--- src/rtl/vstore_if.sv ---
// Request and byte-write bundle for vstore_serializer.
// byte_mask is present only when VSTORE_BYTE_MASK_EN is defined.
interface vstore_if #(
    parameter int ADDR_W = 16,
    parameter int NBYTES = 16
);
    logic                  start;
    logic [NBYTES*8-1:0]   vec_in;
    logic [ADDR_W-1:0]     base_addr;
`ifdef VSTORE_BYTE_MASK_EN
    logic [NBYTES-1:0]     byte_mask;
`endif
    logic                  mem_ready;
    logic                  mem_we;
    logic [ADDR_W-1:0]     mem_addr;
    logic [7:0]            mem_wdata;
    logic                  busy;
    logic                  done;

    // master: requester plus memory model; slave: the serializer
    modport master (
        output start, vec_in, base_addr,
`ifdef VSTORE_BYTE_MASK_EN
        output byte_mask,
`endif
        output mem_ready,
        input  mem_we, mem_addr, mem_wdata, busy, done
    );

    modport slave (
        input  start, vec_in, base_addr,
`ifdef VSTORE_BYTE_MASK_EN
        input  byte_mask,
`endif
        input  mem_ready,
        output mem_we, mem_addr, mem_wdata, busy, done
    );
endinterface

--- src/rtl/vstore_serializer.sv ---
// Serializes a 128-bit vector into 16 byte writes at base_addr+i, honouring mem_ready.
// Optional per-byte write mask enabled by defining VSTORE_BYTE_MASK_EN.
module vstore_serializer #(
    parameter int ADDR_W = 16,
    parameter int NBYTES = 16
) (
    input  logic    clk,
    input  logic    rst,
    vstore_if.slave bus
);
    localparam int               IDX_W    = $clog2(NBYTES);
    localparam logic [IDX_W-1:0] LAST_IDX = IDX_W'(NBYTES - 1);

    typedef enum logic [1:0] {IDLE, WRITE, DONE} state_t;

    state_t               state_q, state_d;
    logic [IDX_W-1:0]     idx_q, idx_d;
    logic [NBYTES*8-1:0]  vec_q;
    logic [ADDR_W-1:0]    base_q;
    logic [NBYTES-1:0]    mask_q;

    logic                 mem_we_q, mem_we_d;
    logic [ADDR_W-1:0]    mem_addr_q, mem_addr_d;
    logic [7:0]           mem_wdata_q, mem_wdata_d;
    logic                 busy_q, busy_d;
    logic                 done_q, done_d;

    logic                 accept;
    logic                 retire;
    logic [NBYTES-1:0]    mask_in;
    logic [NBYTES*8-1:0]  vec_sel;
    logic [ADDR_W-1:0]    base_sel;
    logic [NBYTES-1:0]    mask_sel;

`ifdef VSTORE_BYTE_MASK_EN
    assign mask_in = bus.byte_mask;
`else
    assign mask_in = '1;
`endif

    assign accept = (state_q == IDLE) && bus.start;
    // A masked-off byte (mem_we_q=0) retires unconditionally after its single cycle.
    assign retire = (state_q == WRITE) && (!mem_we_q || bus.mem_ready);

    // On the accept edge the latches are still being loaded, so look through them.
    assign vec_sel  = accept ? bus.vec_in    : vec_q;
    assign base_sel = accept ? bus.base_addr : base_q;
    assign mask_sel = accept ? mask_in       : mask_q;

    always_ff @(posedge clk) begin
        if (rst) begin
            state_q     <= IDLE;
            idx_q       <= '0;
            vec_q       <= '0;
            base_q      <= '0;
            mask_q      <= '0;
            mem_we_q    <= 1'b0;
            mem_addr_q  <= '0;
            mem_wdata_q <= '0;
            busy_q      <= 1'b0;
            done_q      <= 1'b0;
        end else begin
            // NOTE: non-blocking so every register samples pre-edge values regardless of statement order.
            state_q     <= state_d;
            idx_q       <= idx_d;
            mem_we_q    <= mem_we_d;
            mem_addr_q  <= mem_addr_d;
            mem_wdata_q <= mem_wdata_d;
            busy_q      <= busy_d;
            done_q      <= done_d;
            if (accept) begin
                vec_q  <= bus.vec_in;
                base_q <= bus.base_addr;
                mask_q <= mask_in;
            end
        end
    end

    always_comb begin
        // NOTE: defaults first so no path leaves a variable unassigned, which would infer a latch.
        state_d = state_q;
        idx_d   = idx_q;
        unique case (state_q)
            IDLE: begin
                if (bus.start) begin
                    state_d = WRITE;
                    idx_d   = '0;
                end
            end
            WRITE: begin
                if (retire) begin
                    if (idx_q == LAST_IDX) state_d = DONE;
                    else                   idx_d   = idx_q + 1'b1;
                end
            end
            DONE:    state_d = IDLE;
            default: state_d = IDLE;
        endcase
    end

    // Next values of the registered outputs, derived from the state being entered.
    always_comb begin
        mem_we_d    = 1'b0;
        mem_addr_d  = '0;
        mem_wdata_d = '0;
        done_d      = 1'b0;
        busy_d      = (state_d != IDLE);
        if (state_d == WRITE) begin
            mem_we_d    = mask_sel[idx_d];
            mem_addr_d  = base_sel + ADDR_W'(idx_d);
            mem_wdata_d = vec_sel[{idx_d, 3'b000} +: 8];
        end
        if (state_d == DONE) begin
            done_d = 1'b1;
        end
    end

    assign bus.mem_we    = mem_we_q;
    assign bus.mem_addr  = mem_addr_q;
    assign bus.mem_wdata = mem_wdata_q;
    assign bus.busy      = busy_q;
    assign bus.done      = done_q;
endmodule
--- src/flat_wrapper.sv ---
// flat-port wrapper written by rule: the top's interface ports become plain ports
module vstore_serializer_flat 
#(
    parameter int ADDR_W = 16,
    parameter int NBYTES = 16
)
  (clk, rst, bus_start, bus_vec_in, bus_base_addr, bus_mem_ready, bus_mem_we, bus_mem_addr, bus_mem_wdata, bus_busy, bus_done);
  vstore_if #(.ADDR_W(ADDR_W), .NBYTES(NBYTES)) bus_i ();
  input  logic clk;
  input  logic rst;
  input wire logic [$bits(bus_i.start)-1:0] bus_start;
  input wire logic [$bits(bus_i.vec_in)-1:0] bus_vec_in;
  input wire logic [$bits(bus_i.base_addr)-1:0] bus_base_addr;
  input wire logic [$bits(bus_i.mem_ready)-1:0] bus_mem_ready;
  output wire logic [$bits(bus_i.mem_we)-1:0] bus_mem_we;
  output wire logic [$bits(bus_i.mem_addr)-1:0] bus_mem_addr;
  output wire logic [$bits(bus_i.mem_wdata)-1:0] bus_mem_wdata;
  output wire logic [$bits(bus_i.busy)-1:0] bus_busy;
  output wire logic [$bits(bus_i.done)-1:0] bus_done;
  assign bus_i.start = bus_start;
  assign bus_i.vec_in = bus_vec_in;
  assign bus_i.base_addr = bus_base_addr;
  assign bus_i.mem_ready = bus_mem_ready;
  assign bus_mem_we = bus_i.mem_we;
  assign bus_mem_addr = bus_i.mem_addr;
  assign bus_mem_wdata = bus_i.mem_wdata;
  assign bus_busy = bus_i.busy;
  assign bus_done = bus_i.done;
  vstore_serializer #(.ADDR_W(ADDR_W), .NBYTES(NBYTES)) u_core (.clk(clk), .rst(rst), .bus(bus_i));
endmodule
--- config.mk ---
export PLATFORM = asap7
export DESIGN_NAME = vstore_serializer_flat
export DESIGN_NICKNAME = d
export VERILOG_FILES = /design/src/rtl/vstore_if.sv /design/src/rtl/vstore_serializer.sv /design/src/flat_wrapper.sv
export SDC_FILE = /design/constraint.sdc
export NUM_CORES = 1
export LEC_CHECK = 0
export ABC_AREA = 1
export BUFFER_PORTS_ARGS = -buffer_cell BUFx2_ASAP7_75t_R
export CORE_MARGIN = 1
export CORE_UTILIZATION = 30
export CORNER = BC
export CTS_CLUSTER_SIZE = 8
export DETAILED_ROUTE_END_ITERATION = 10
export PLACE_DENSITY_LB_ADDON = 0.1
export SLEW_MARGIN = 20
export SYNTH_ARGS = -nofsm -noshare
export SYNTH_HDL_FRONTEND = slang
export SYNTH_SLANG_ARGS = --single-unit
--- constraint.sdc ---
# times in ps, capacitances in fF
create_clock -name clk -period 380 [get_ports clk]
set_input_delay 38 -clock clk [delete_from_list [all_inputs] [get_ports clk]]
set_output_delay 38 -clock clk [all_outputs]
set_load 5 [all_outputs]
==> results of run 1 <==
[cell type report]
class                      count  area [µm²]
fill                        2487         312
clock buffer                  26        7.58
multi-input combinational    831        79.2
sequential                   192        56.0
inverter                      96        4.45
clock inverter                 6       0.787
timing repair buffer         238        18.3
tap                          162        4.72
[cells in the mapped netlist (2+ instances only)]
cell	number
AOI22x1	4
AO21x1	181
BUFx2	59
AOI21x1	107
AND3x1	9
NOR2x1	300
AND2x2	54
BUFx6f	8
INVx2	4
DFFHQNx1	192
NAND2x2	6
NAND3x1	2
OR2x2	2
BUFx4f	2
INVx1	86
BUFx3	13
OAI21x1	53
NAND2x1	73
BUFx12f	3
NOR2x2	3
INVx3	5
OA21x2	32
[worst reg2reg max path, stage delays in order, from the launching register on]
cell and delay, ps:
DFFHQNx1 53, NAND2x2 26, INVx4 10, NAND2x2 22, BUFx6f 26, NOR2x1 88, AO21x1 25, NAND2x1 13
NAND2x1 7, AO21x1 21, NAND2x1 14, NAND2x1 9, AOI21x1 9
[kinds of logic (layout without fill, tap and decap cells)]
logic type / Yosys count / in the layout / synth area share
buffers and inverters: 181 / 366 / 0.0820
AND/OR/NAND/NOR: 451 / 451 / 0.273
AO/OA/AOI/OAI: 379 / 379 / 0.263
adder cells (fa/ha/maj): 1 / 1 / 0.00139
flip-flops: 192 / 192 / 0.380
[power groups by stage]
stage / clock (mW) / combinational (mW) / sequential [mW]
detailed placement: 0 / 0.498 / 0.872
global route: 0.969 / 0.533 / 0.852
global placement: 0 / 0.499 / 0.872
finish: 0.928 / 0.506 / 0.850
CTS: 0.942 / 0.509 / 0.851
floorplan: 0 / 0.404 / 0.869
[how the worst max path moves through the flow]
stage | from | endpoint | cells past startpoint
floorplan | u_core.state_q[1] | u_core.bus.mem_addr[8] | 18
global placement | u_core.state_q[1] | u_core.bus.mem_addr[8] | 15
detailed placement | u_core.state_q[1] | u_core.bus.mem_addr[8] | 15
CTS | u_core.state_q[1] | u_core.bus.mem_addr[7] | 15
global route | u_core.state_q[1] | u_core.bus.mem_addr[7] | 15
finish | u_core.state_q[1] | u_core.bus.mem_wdata[2] | 12
[flip-flops by register name (all words and copies together), names as in the netlist]
| name | count |
|---|---|
| u_core.vec_q | 128 |
| u_core.state_q | 2 |
| u_core.mask_q | 16 |
| u_core.bus.busy | 1 |
| u_core.base_q | 16 |
| u_core.bus.mem_wdata | 8 |
| u_core.bus.mem_addr | 16 |
| u_core.idx_q | 4 |
| u_core.bus.mem_we | 1 |
[metrics by stage]
step | setup WS (ps) | cell area (µm²) | std cells | utilization | power, mW
after global routing | 31.4 | 171 | 1551 | 0.354 | 2.35
after floorplan | 37.1 | 147 | 1204 | - | 1.27
final | 44.4 | 171 | 1551 | 0.354 | 2.28
after detailed placement | 44.7 | 159 | 1476 | 0.330 | 1.37
after CTS | 44.2 | 171 | 1550 | 0.353 | 2.30
after global placement | 48.4 | 159 | 1476 | 0.330 | 1.37
[metal layers]
| metal | vias to the layer above | share of wire | global-route usage |
|---|---|---|---|
| M1 | 4181 | - | - |
| M2 | 5598 | 0.45 | 0.193 |
| M3 | 309 | 0.47 | 0.157 |
| M4 | 99 | 0.051 | 0.0267 |
| M5 | 0 | 0.032 | 0.0240 |
| M6 | 0 | 0 | 0 |
| M7 | - | 0 | 0 |
==> results.tsv, run 1 <==
metric	value	unit
drt-m2-wl	1.72	mm
dr_wl_m4	195	µm
viasPerCell	6.57	
synth.largest_area_cell	DFFHQNx1	
status	finished, final reports clean	
dp_hpwl	2.86	mm
ys.flop_type	DFFHQNx1	
ys_seq_area_frac	0.380	
cp_top_family	simple AND/OR/NAND/NOR gates	
finalCriticalPeriod	336	ps
hold_viol_final	0	
ctsHoldBuffers	42	
setup_viol	0	
gp_congestion	0.551	
max_slew_margin	0.254	
worst_ep_arrival_time	386	ps
power_frac_clock	0.406	
drv_cap	0	
crit_path_top_delay_cell	DFFHQNx1	
swShare	0.289	
rows	81	
overflow	0	
crit_top_cell	NAND2x1	
switchingPower	0.661	mW
drc	0	
timing.rr.start	u_core.state_q[1]	
synth_area_leaders	DFFHQNx1 (38%), NOR2x1 (18%), AO21x1 (11%)	
min_to	u_core.vec_q[24]	
postRouteAntennaNets	0	
path_buf_inv	2	
synth.distinct_cells	28	
cts.repair.resized	0	
worstPathMaxFanout	80	
drive_gt1_frac	0.273	
io_buffers	174	
min_period_over_period	0.883	
setup.worst_path.start_class	flop	
grt_setup_unrepaired	no	
cts_tree	done	
drt_iter0_drc	151	
track_usage	0.0817	
synth_top_area_frac	0.380	
rrSetupSlack	44	ps
fp.dieH	24.2	µm
m3WireLength	1.81	mm
vias	10200	
p_comb_frac	0.221	
mostFrequentLayoutCells	NOR2x1 (300), BUFx2 (215), DFFHQNx1 (192)	
cts.sinks	192	
grt_pass1_wl	5.77	mm
crit_required	430	ps
ios	175	
tightest_slew	239	ps
fin_skew	5.56	ps
async_flop_share	0	
internal_power	1.62	mW
fmax	2980	MHz
cts-buffers-inserted	17	
core	483	µm²
clk_pin_slew	11	ps
min_path_type	input pin to flop	
cts.path.max_buffers	2	
powerDensity	13400	nW/µm²
tns	0	ps
grt_max_degree	81	
ys_warn_count	1	
num-nets-final	1525	
hold_depth	4	
p_seq_frac	0.372	
routedWlPerCell	2.49	µm
worstHoldStart	bus_vec_in[24]	
die-area	583	µm²
area_delta_synth_final	16.1	%
synth_nets	1353	
die_w	24.2	µm
diodes	0	
grt_pass1_vias	9727	
crit_chain	NAND2x2, INVx4, NAND2x2, BUFx6f, NOR2x1, AO21x1, NAND2x1, NAND2x1, AO21x1, NAND2x1, NAND2x1, AOI21x1	
slew_viol_final	0	
dr.pass1.iters	3	
timing.hold.ws	3.22	ps
synth_area_per_cell	0.122	µm²
ys_ff_latch	192	
p_leak	100	nW
irDropWorstVdd	8.98	mV
clk_latency	62	ps
cts.htree.levels	4	
criticalPathCategory	flop to flop	
finalWirelength	3.86	mm
syn_inst	1204	
ff2ff_path_depth	12	
syn_area	147	µm²
cts_setup_buffers	0	
cts_root_buf	BUFx8	
crit_path_end_kind	flop	
final_common_cell	NOR2x1	
start_util	0.305	
reg2reg_to	u_core.bus.mem_wdata[2]	
max_stage_delay	53	ps
Note: power is estimated with default switching activity, not from simulation.
==> inputs of run 2 (changes only) <==
--- a/config.mk
+++ b/config.mk
@@ -7,12 +7,14 @@
 export LEC_CHECK = 0
 export ABC_AREA = 1
 export BUFFER_PORTS_ARGS = -buffer_cell BUFx2_ASAP7_75t_R
+export CORE_ASPECT_RATIO = 1.75
 export CORE_MARGIN = 1
 export CORE_UTILIZATION = 30
 export CORNER = BC
 export CTS_CLUSTER_SIZE = 8
 export DETAILED_ROUTE_END_ITERATION = 10
 export PLACE_DENSITY_LB_ADDON = 0.1
+export RECOVER_POWER = 50
 export SLEW_MARGIN = 20
 export SYNTH_ARGS = -nofsm -noshare
 export SYNTH_HDL_FRONTEND = slang
==> run 2 against run 1 <==
Effect of this change:
- final cell count is 4.4% higher
- sequential power hardly changed
- cell area is 1.4% higher
- largest cell class unchanged
- highest routed layer unchanged
==> results.tsv, run 2 (same netlist as run 1, synthesis figures left out) <==
metric	value	unit	change
cts-buffers-inserted	17		unchanged
grt_pass1_vias	9923		+2.0%
cts.path.max_buffers	2		unchanged
gp_congestion	0.546		-0.87%
fin_skew	7.10	ps	+1.54 ps
min_period_over_period	0.917		+0.0342
worst_ep_arrival_time	394	ps	+8 ps
routedWlPerCell	2.35	µm	-5.6%
ff2ff_path_depth	12		unchanged
clk_latency	63	ps	about the same
min_to	u_core.vec_q[79]		
powerDensity	13000	nW/µm²	-3.0%
dp_hpwl	2.82	mm	-1.4%
hold_depth	4		unchanged
timing.rr.start	u_core.state_q[1]		
tns	0	ps	unchanged
cts.htree.levels	4		unchanged
dr.pass1.iters	4		+1
setup.worst_path.start_class	flop		
finalWirelength	3.80	mm	-1.5%
area_delta_synth_final	17.8	%	
io_buffers	174		unchanged
rrSetupSlack	31	ps	-13 ps
tightest_slew	143	ps	-95.4 ps
slew_viol_final	0		unchanged
clk_pin_slew	13	ps	+2 ps
criticalPathCategory	flop to flop		
cts_setup_buffers	0		unchanged
die-area	587	µm²	+0.60%
core	487	µm²	+0.73%
overflow	0		unchanged
die_w	18.7	µm	-22%
reg2reg_to	u_core.bus.mem_wdata[5]		
top_register	u_core.vec_q		
grt_pass1_wl	5.72	mm	-0.78%
start_util	0.303		-0.00222
fmax	2870	MHz	-3.7%
diodes	0		unchanged
track_usage	0.0806		-0.00116
drc	0		unchanged
drt_iter0_drc	127		-16%
final_common_cell	NOR2x1		
ios	175		unchanged
postRouteAntennaNets	0		unchanged
viasPerCell	6.26		-4.7%
p_leak	100	nW	+0.41%
rows	108		+33%
max_slew_margin	0.552		+0.298
finalCriticalPeriod	349	ps	+13.0 ps
drv_cap	0		unchanged
crit_path_end_kind	flop		
timing.hold.ws	2.22	ps	-1.00 ps
setup_viol	0		unchanged
cts_tree	done		
mostFrequentLayoutCells	NOR2x1 (301), BUFx2 (232), DFFHQNx1 (192)		
status	finished, final reports clean		
worstHoldStart	bus_vec_in[79]		
drive_gt1_frac	0.279		+0.00583
grt_setup_unrepaired	no		
fp.dieH	31.3	µm	+30%
hold_viol_final	0		unchanged
crit_required	425	ps	-5 ps
vias	10100		-0.50%
worstPathMaxFanout	51		-36%
grt_max_degree	106		+31%
cts_root_buf	BUFx8		
fillerInstances	2518		+1.2%
irDropWorstVdd	5.22	mV	-42%
cts.sinks	192		unchanged
min_path_type	input pin to flop		
num-nets-final	1539		+0.92%
largest_register_ffs	128		unchanged
run 2: worst max path at each step:
stage | end | start | slack [ps] | depth (start not counted)
after detailed placement | u_core.bus.mem_addr[8] | u_core.state_q[1] | 41 | 15
after floorplan | u_core.bus.mem_addr[8] | u_core.state_q[1] | 37 | 18
after global routing | u_core.bus.mem_wdata[5] | u_core.state_q[1] | 14 | 12
after global placement | u_core.bus.mem_addr[11] | u_core.state_q[1] | 46 | 16
after CTS | u_core.bus.mem_addr[7] | u_core.state_q[1] | 39 | 15
final | u_core.bus.mem_wdata[5] | u_core.state_q[1] | 31 | 12
run 2: metal layers:
metal  GRT usage  vias up  wire [µm]
M1             -     4209          -
M4        0.0194       84        187
M5        0.0195        0         91
M7             0        -          0
M6             0        0          0
M2         0.178     5533       1560
M3         0.173      310       1960
run 2: area by class of cell:
type | instances | area, µm² | area share
clock inverter | 4 | 0.539 | 0.00311
timing repair buffer | 252 | 19.6 | 0.113
sequential | 192 | 56.0 | 0.323
multi-input combinational | 831 | 79.1 | 0.456
clock buffer | 28 | 7.45 | 0.0430
inverter | 96 | 4.45 | 0.0256
tap | 216 | 6.30 | 0.0363
run 2: per-stage QoR:
| stage | total power, mW | cells | instance area [µm²] | utilization | setup WS, ps |
|---|---|---|---|---|---|
| finish | 2.25 | 1619 | 173 | 0.356 | 31.4 |
| global route | 2.31 | 1619 | 173 | 0.356 | 14.3 |
| CTS | 2.26 | 1617 | 173 | 0.355 | 39.3 |
| detailed placement | 1.37 | 1536 | 161 | 0.332 | 41.4 |
| global placement | 1.37 | 1536 | 161 | 0.332 | 45.5 |
| floorplan | 1.27 | 1204 | 147 | - | 37.1 |
run 2: what timing repair did:
action	4_1_cts	5_1_grt
hold endpoints to repair	49	0
gates resized for setup	0	0
hold buffers	49	0
run 2: critical path, cell delays in order, from the launching register on:
cell and delay [ps]:
DFFHQNx1 53, NAND2x2 26, INVx4 16, NAND2x2 30, BUFx6f 29, BUFx6f 26, NOR2x1 22, AO21x1 26
AOI22x1 14, AOI21x1 11, AOI21x1 13, NAND2x1 11, AOI21x1 9
run 2: power by group:
| group | internal, mW | switching (mW) | leakage (nW) |
|---|---|---|---|
| Clock | 0.559 | 0.329 | 7.60 |
| Combinational | 0.208 | 0.300 | 61.8 |
| Sequential | 0.832 | 0.0175 | 31.0 |
==> inputs of run 3 (changes only) <==
--- a/config.mk
+++ b/config.mk
@@ -5,7 +5,6 @@
 export SDC_FILE = /design/constraint.sdc
 export NUM_CORES = 1
 export LEC_CHECK = 0
-export ABC_AREA = 1
 export BUFFER_PORTS_ARGS = -buffer_cell BUFx2_ASAP7_75t_R
 export CORE_ASPECT_RATIO = 1.75
 export CORE_MARGIN = 1
==> run 3 against run 2 <==
Effect of this change:
- register-to-register slack better by 15 ps
- combinational power is 2% higher
- utilization is 1.5 points higher
- synthesized area is 6.4% lower
- via count is 2.6% lower
- setup slack better by 15 ps
- sequential cell count stayed put
- global-route usage is 0.16 points lower
- first-iteration DRC count stayed put
- total power is 4.2% higher
- critical path depth is 3 lower
- sequential power is 0.6% higher
- largest cell class unchanged
==> results.tsv, run 3 <==
metric	value	unit	change
status	finished, final reports clean		
fmax	3000	MHz	+4.6%
tightest_slew	179	ps	+36.2 ps
overflow	0		unchanged
powerDensity	13900	nW/µm²	+7.3%
power_frac_clock	0.413		+0.018
grt_max_degree	103		-2.8%
syn_inst	1096		-9.0%
min_path_type	input pin to flop		
worstPathMaxFanout	22		-57%
diodes	0		unchanged
routedWlPerCell	2.31	µm	-1.6%
num-nets-final	1478		-4.0%
crit_path_top_delay_cell	DFFHQNx1		
synth.distinct_cells	38		+36%
cts_root_buf	BUFx8		
cts.htree.levels	4		unchanged
postRouteAntennaNets	0		unchanged
rows	104		-3.7%
async_flop_share	0		unchanged
cts_tree	done		
max_stage_delay	68	ps	+14 ps
ios	175		unchanged
die-area	553	µm²	-5.8%
p_seq_frac	0.365		-0.013
start_util	0.304		+0.00150
path_buf_inv	1		-2
track_usage	0.0790		-0.00161
drc	0		unchanged
die_w	18.2	µm	-2.9%
grt_pass1_vias	9491		-4.4%
viasPerCell	6.37		+1.8%
ys_warn_count	1		unchanged
synth_area_per_cell	0.126	µm²	+2.9%
tns	0	ps	unchanged
criticalPathCategory	flop to flop		
ys.flop_type	DFFHQNx1		
finalCriticalPeriod	333	ps	-15.3 ps
setup_viol	0		unchanged
final_common_cell	BUFx2		
gp_congestion	0.536		-1.8%
crit_top_cell	OR3x1		
worstHoldStart	bus_vec_in[20]		
dp_hpwl	2.63	mm	-6.6%
setup.worst_path.start_class	flop		
clk_pin_slew	11	ps	-2 ps
synth_top_area_frac	0.406		+0.0258
switchingPower	0.604	mW	-6.6%
max_slew_margin	0.439		-0.113
swShare	0.258		-0.0299
clk_latency	63	ps	about the same
fp.dieH	30.4	µm	-3.0%
core	453	µm²	-6.8%
synth.largest_area_cell	DFFHQNx1		
dr.pass1.iters	3		-1
area_delta_synth_final	22.2	%	
largest_register_ffs	128		unchanged
yosys-top-cells-count	NOR2x1 (248), DFFHQNx1 (192), AO21x1 (172)		
yosysMostFrequentCell	NOR2x1		
worst_ep_arrival_time	381	ps	-13 ps
cp_top_family	simple AND/OR/NAND/NOR gates		
power	2.34	mW	+4.2%
timing.rr.start	u_core.state_q[1]		
drt_iter0_drc	127		unchanged
cts.sinks	192		unchanged
io_buffers	174		unchanged
fin_skew	6.69	ps	-0.413 ps
mostFrequentLayoutCells	BUFx2 (285), NOR2x1 (248), DFFHQNx1 (192)		
internal_power	1.74	mW	+8.6%
crit_path_end_kind	flop		
p_comb_frac	0.222		-0.004
irDropWorstVdd	5.64	mV	+8.1%
min_period_over_period	0.877		-0.0404
syn_area	138	µm²	-6.4%
hold_viol_final	0		unchanged
slew_viol_final	0		unchanged
top_register	u_core.vec_q		
grt_setup_unrepaired	no		
vias	9874		-2.6%
crit_chain	NAND3x2, BUFx2, NOR2x1, AO21x1, AND2x2, OR3x1, OA211x2, OR3x1, AOI21x1		
grt_pass1_wl	5.33	mm	-6.9%
synth_nets	1245		-8.0%
drv_cap	0		unchanged
worstSetupStartpoint	u_core.state_q[1]		
ys_seq_area_frac	0.406		+0.0258
synth_area_leaders	DFFHQNx1 (41%), NOR2x1 (16%), AO21x1 (11%)		
finalWirelength	3.58	mm	-5.8%
drive_gt1_frac	0.393		+0.115
ys_ff_latch	192		unchanged
cts-buffers-inserted	17		unchanged
cts.path.max_buffers	2		unchanged
p_leak	103	nW	+2.6%
crit_required	427	ps	+2 ps
-- run 3: power by group through the flow --
stage | sequential, mW | combinational, mW | clock, mW
global placement | 0.876 | 0.504 | 0
detailed placement | 0.876 | 0.504 | 0
finish | 0.855 | 0.519 | 0.967
floorplan | 0.873 | 0.408 | 0
CTS | 0.855 | 0.528 | 0.980
global route | 0.856 | 0.546 | 1.00
-- run 3: per-stage QoR --
stage / setup WS, ps / std cells / instance area [µm²] / hold WS (ps) / util
3_5_place_dp: 51.7 / 1419 / 153 / 36.1 / 0.337
5_1_grt: 32.4 / 1550 / 168 / 0.294 / 0.372
3_3_place_gp: 53.4 / 1419 / 153 / 35.9 / 0.337
4_1_cts: 49.9 / 1549 / 168 / 0.0777 / 0.372
6_report: 46.8 / 1550 / 168 / 3.13 / 0.372
2_1_floorplan: 41.4 / 1096 / 138 / 35.0 / -
-- run 3: worst paths after layout --
kind,end,slack [ps],depth (start not counted)
max,u_core.bus.mem_wdata[1],47,9
min,u_core.vec_q[20],3,4
max reg2reg,u_core.bus.mem_wdata[1],47,9
min reg2reg,u_core.mask_q[10],36,1
-- run 3: area by class of cell --
type	instances	area, µm²
fill	2242	285
multi-input combinational	781	73.5
sequential	192	56.0
timing repair buffer	298	22.6
clock buffer	30	8.53
tap	208	6.07
inverter	39	1.71
clock inverter	2	0.146
-- run 3: worst min-delay path, delay by kind of cell --
family / cells / cell delay [ps]
compound gates: 1 / 12
simple gates: 2 / 13
buf+inv: 1 / 11
-- run 3: kinds of logic (layout without fill, tap and decap cells) --
logic type,Yosys count,in the layout,share of synthesized area
compound gates,269,269,0.194
xor+xnor,12,12,0.0142
fa+ha+maj,3,3,0.00338
buf+inv,123,369,0.0612
flops,192,192,0.406
simple gates,497,497,0.321
-- run 3: timing repair --
action / CTS / global route
endpoints found under the setup margin: 0 / 0
hold endpoints to repair: 98 / 0
hold buffers: 98 / 0
setup buffers: 0 / 0
gates resized for setup: 0 / 0
-- run 3: layer usage --
metal  track usage  wire length [µm]
M2           0.172              1430
M3           0.169              1870
M4          0.0194               186
M5          0.0216                96
M6               0                 0
M7               0                 0
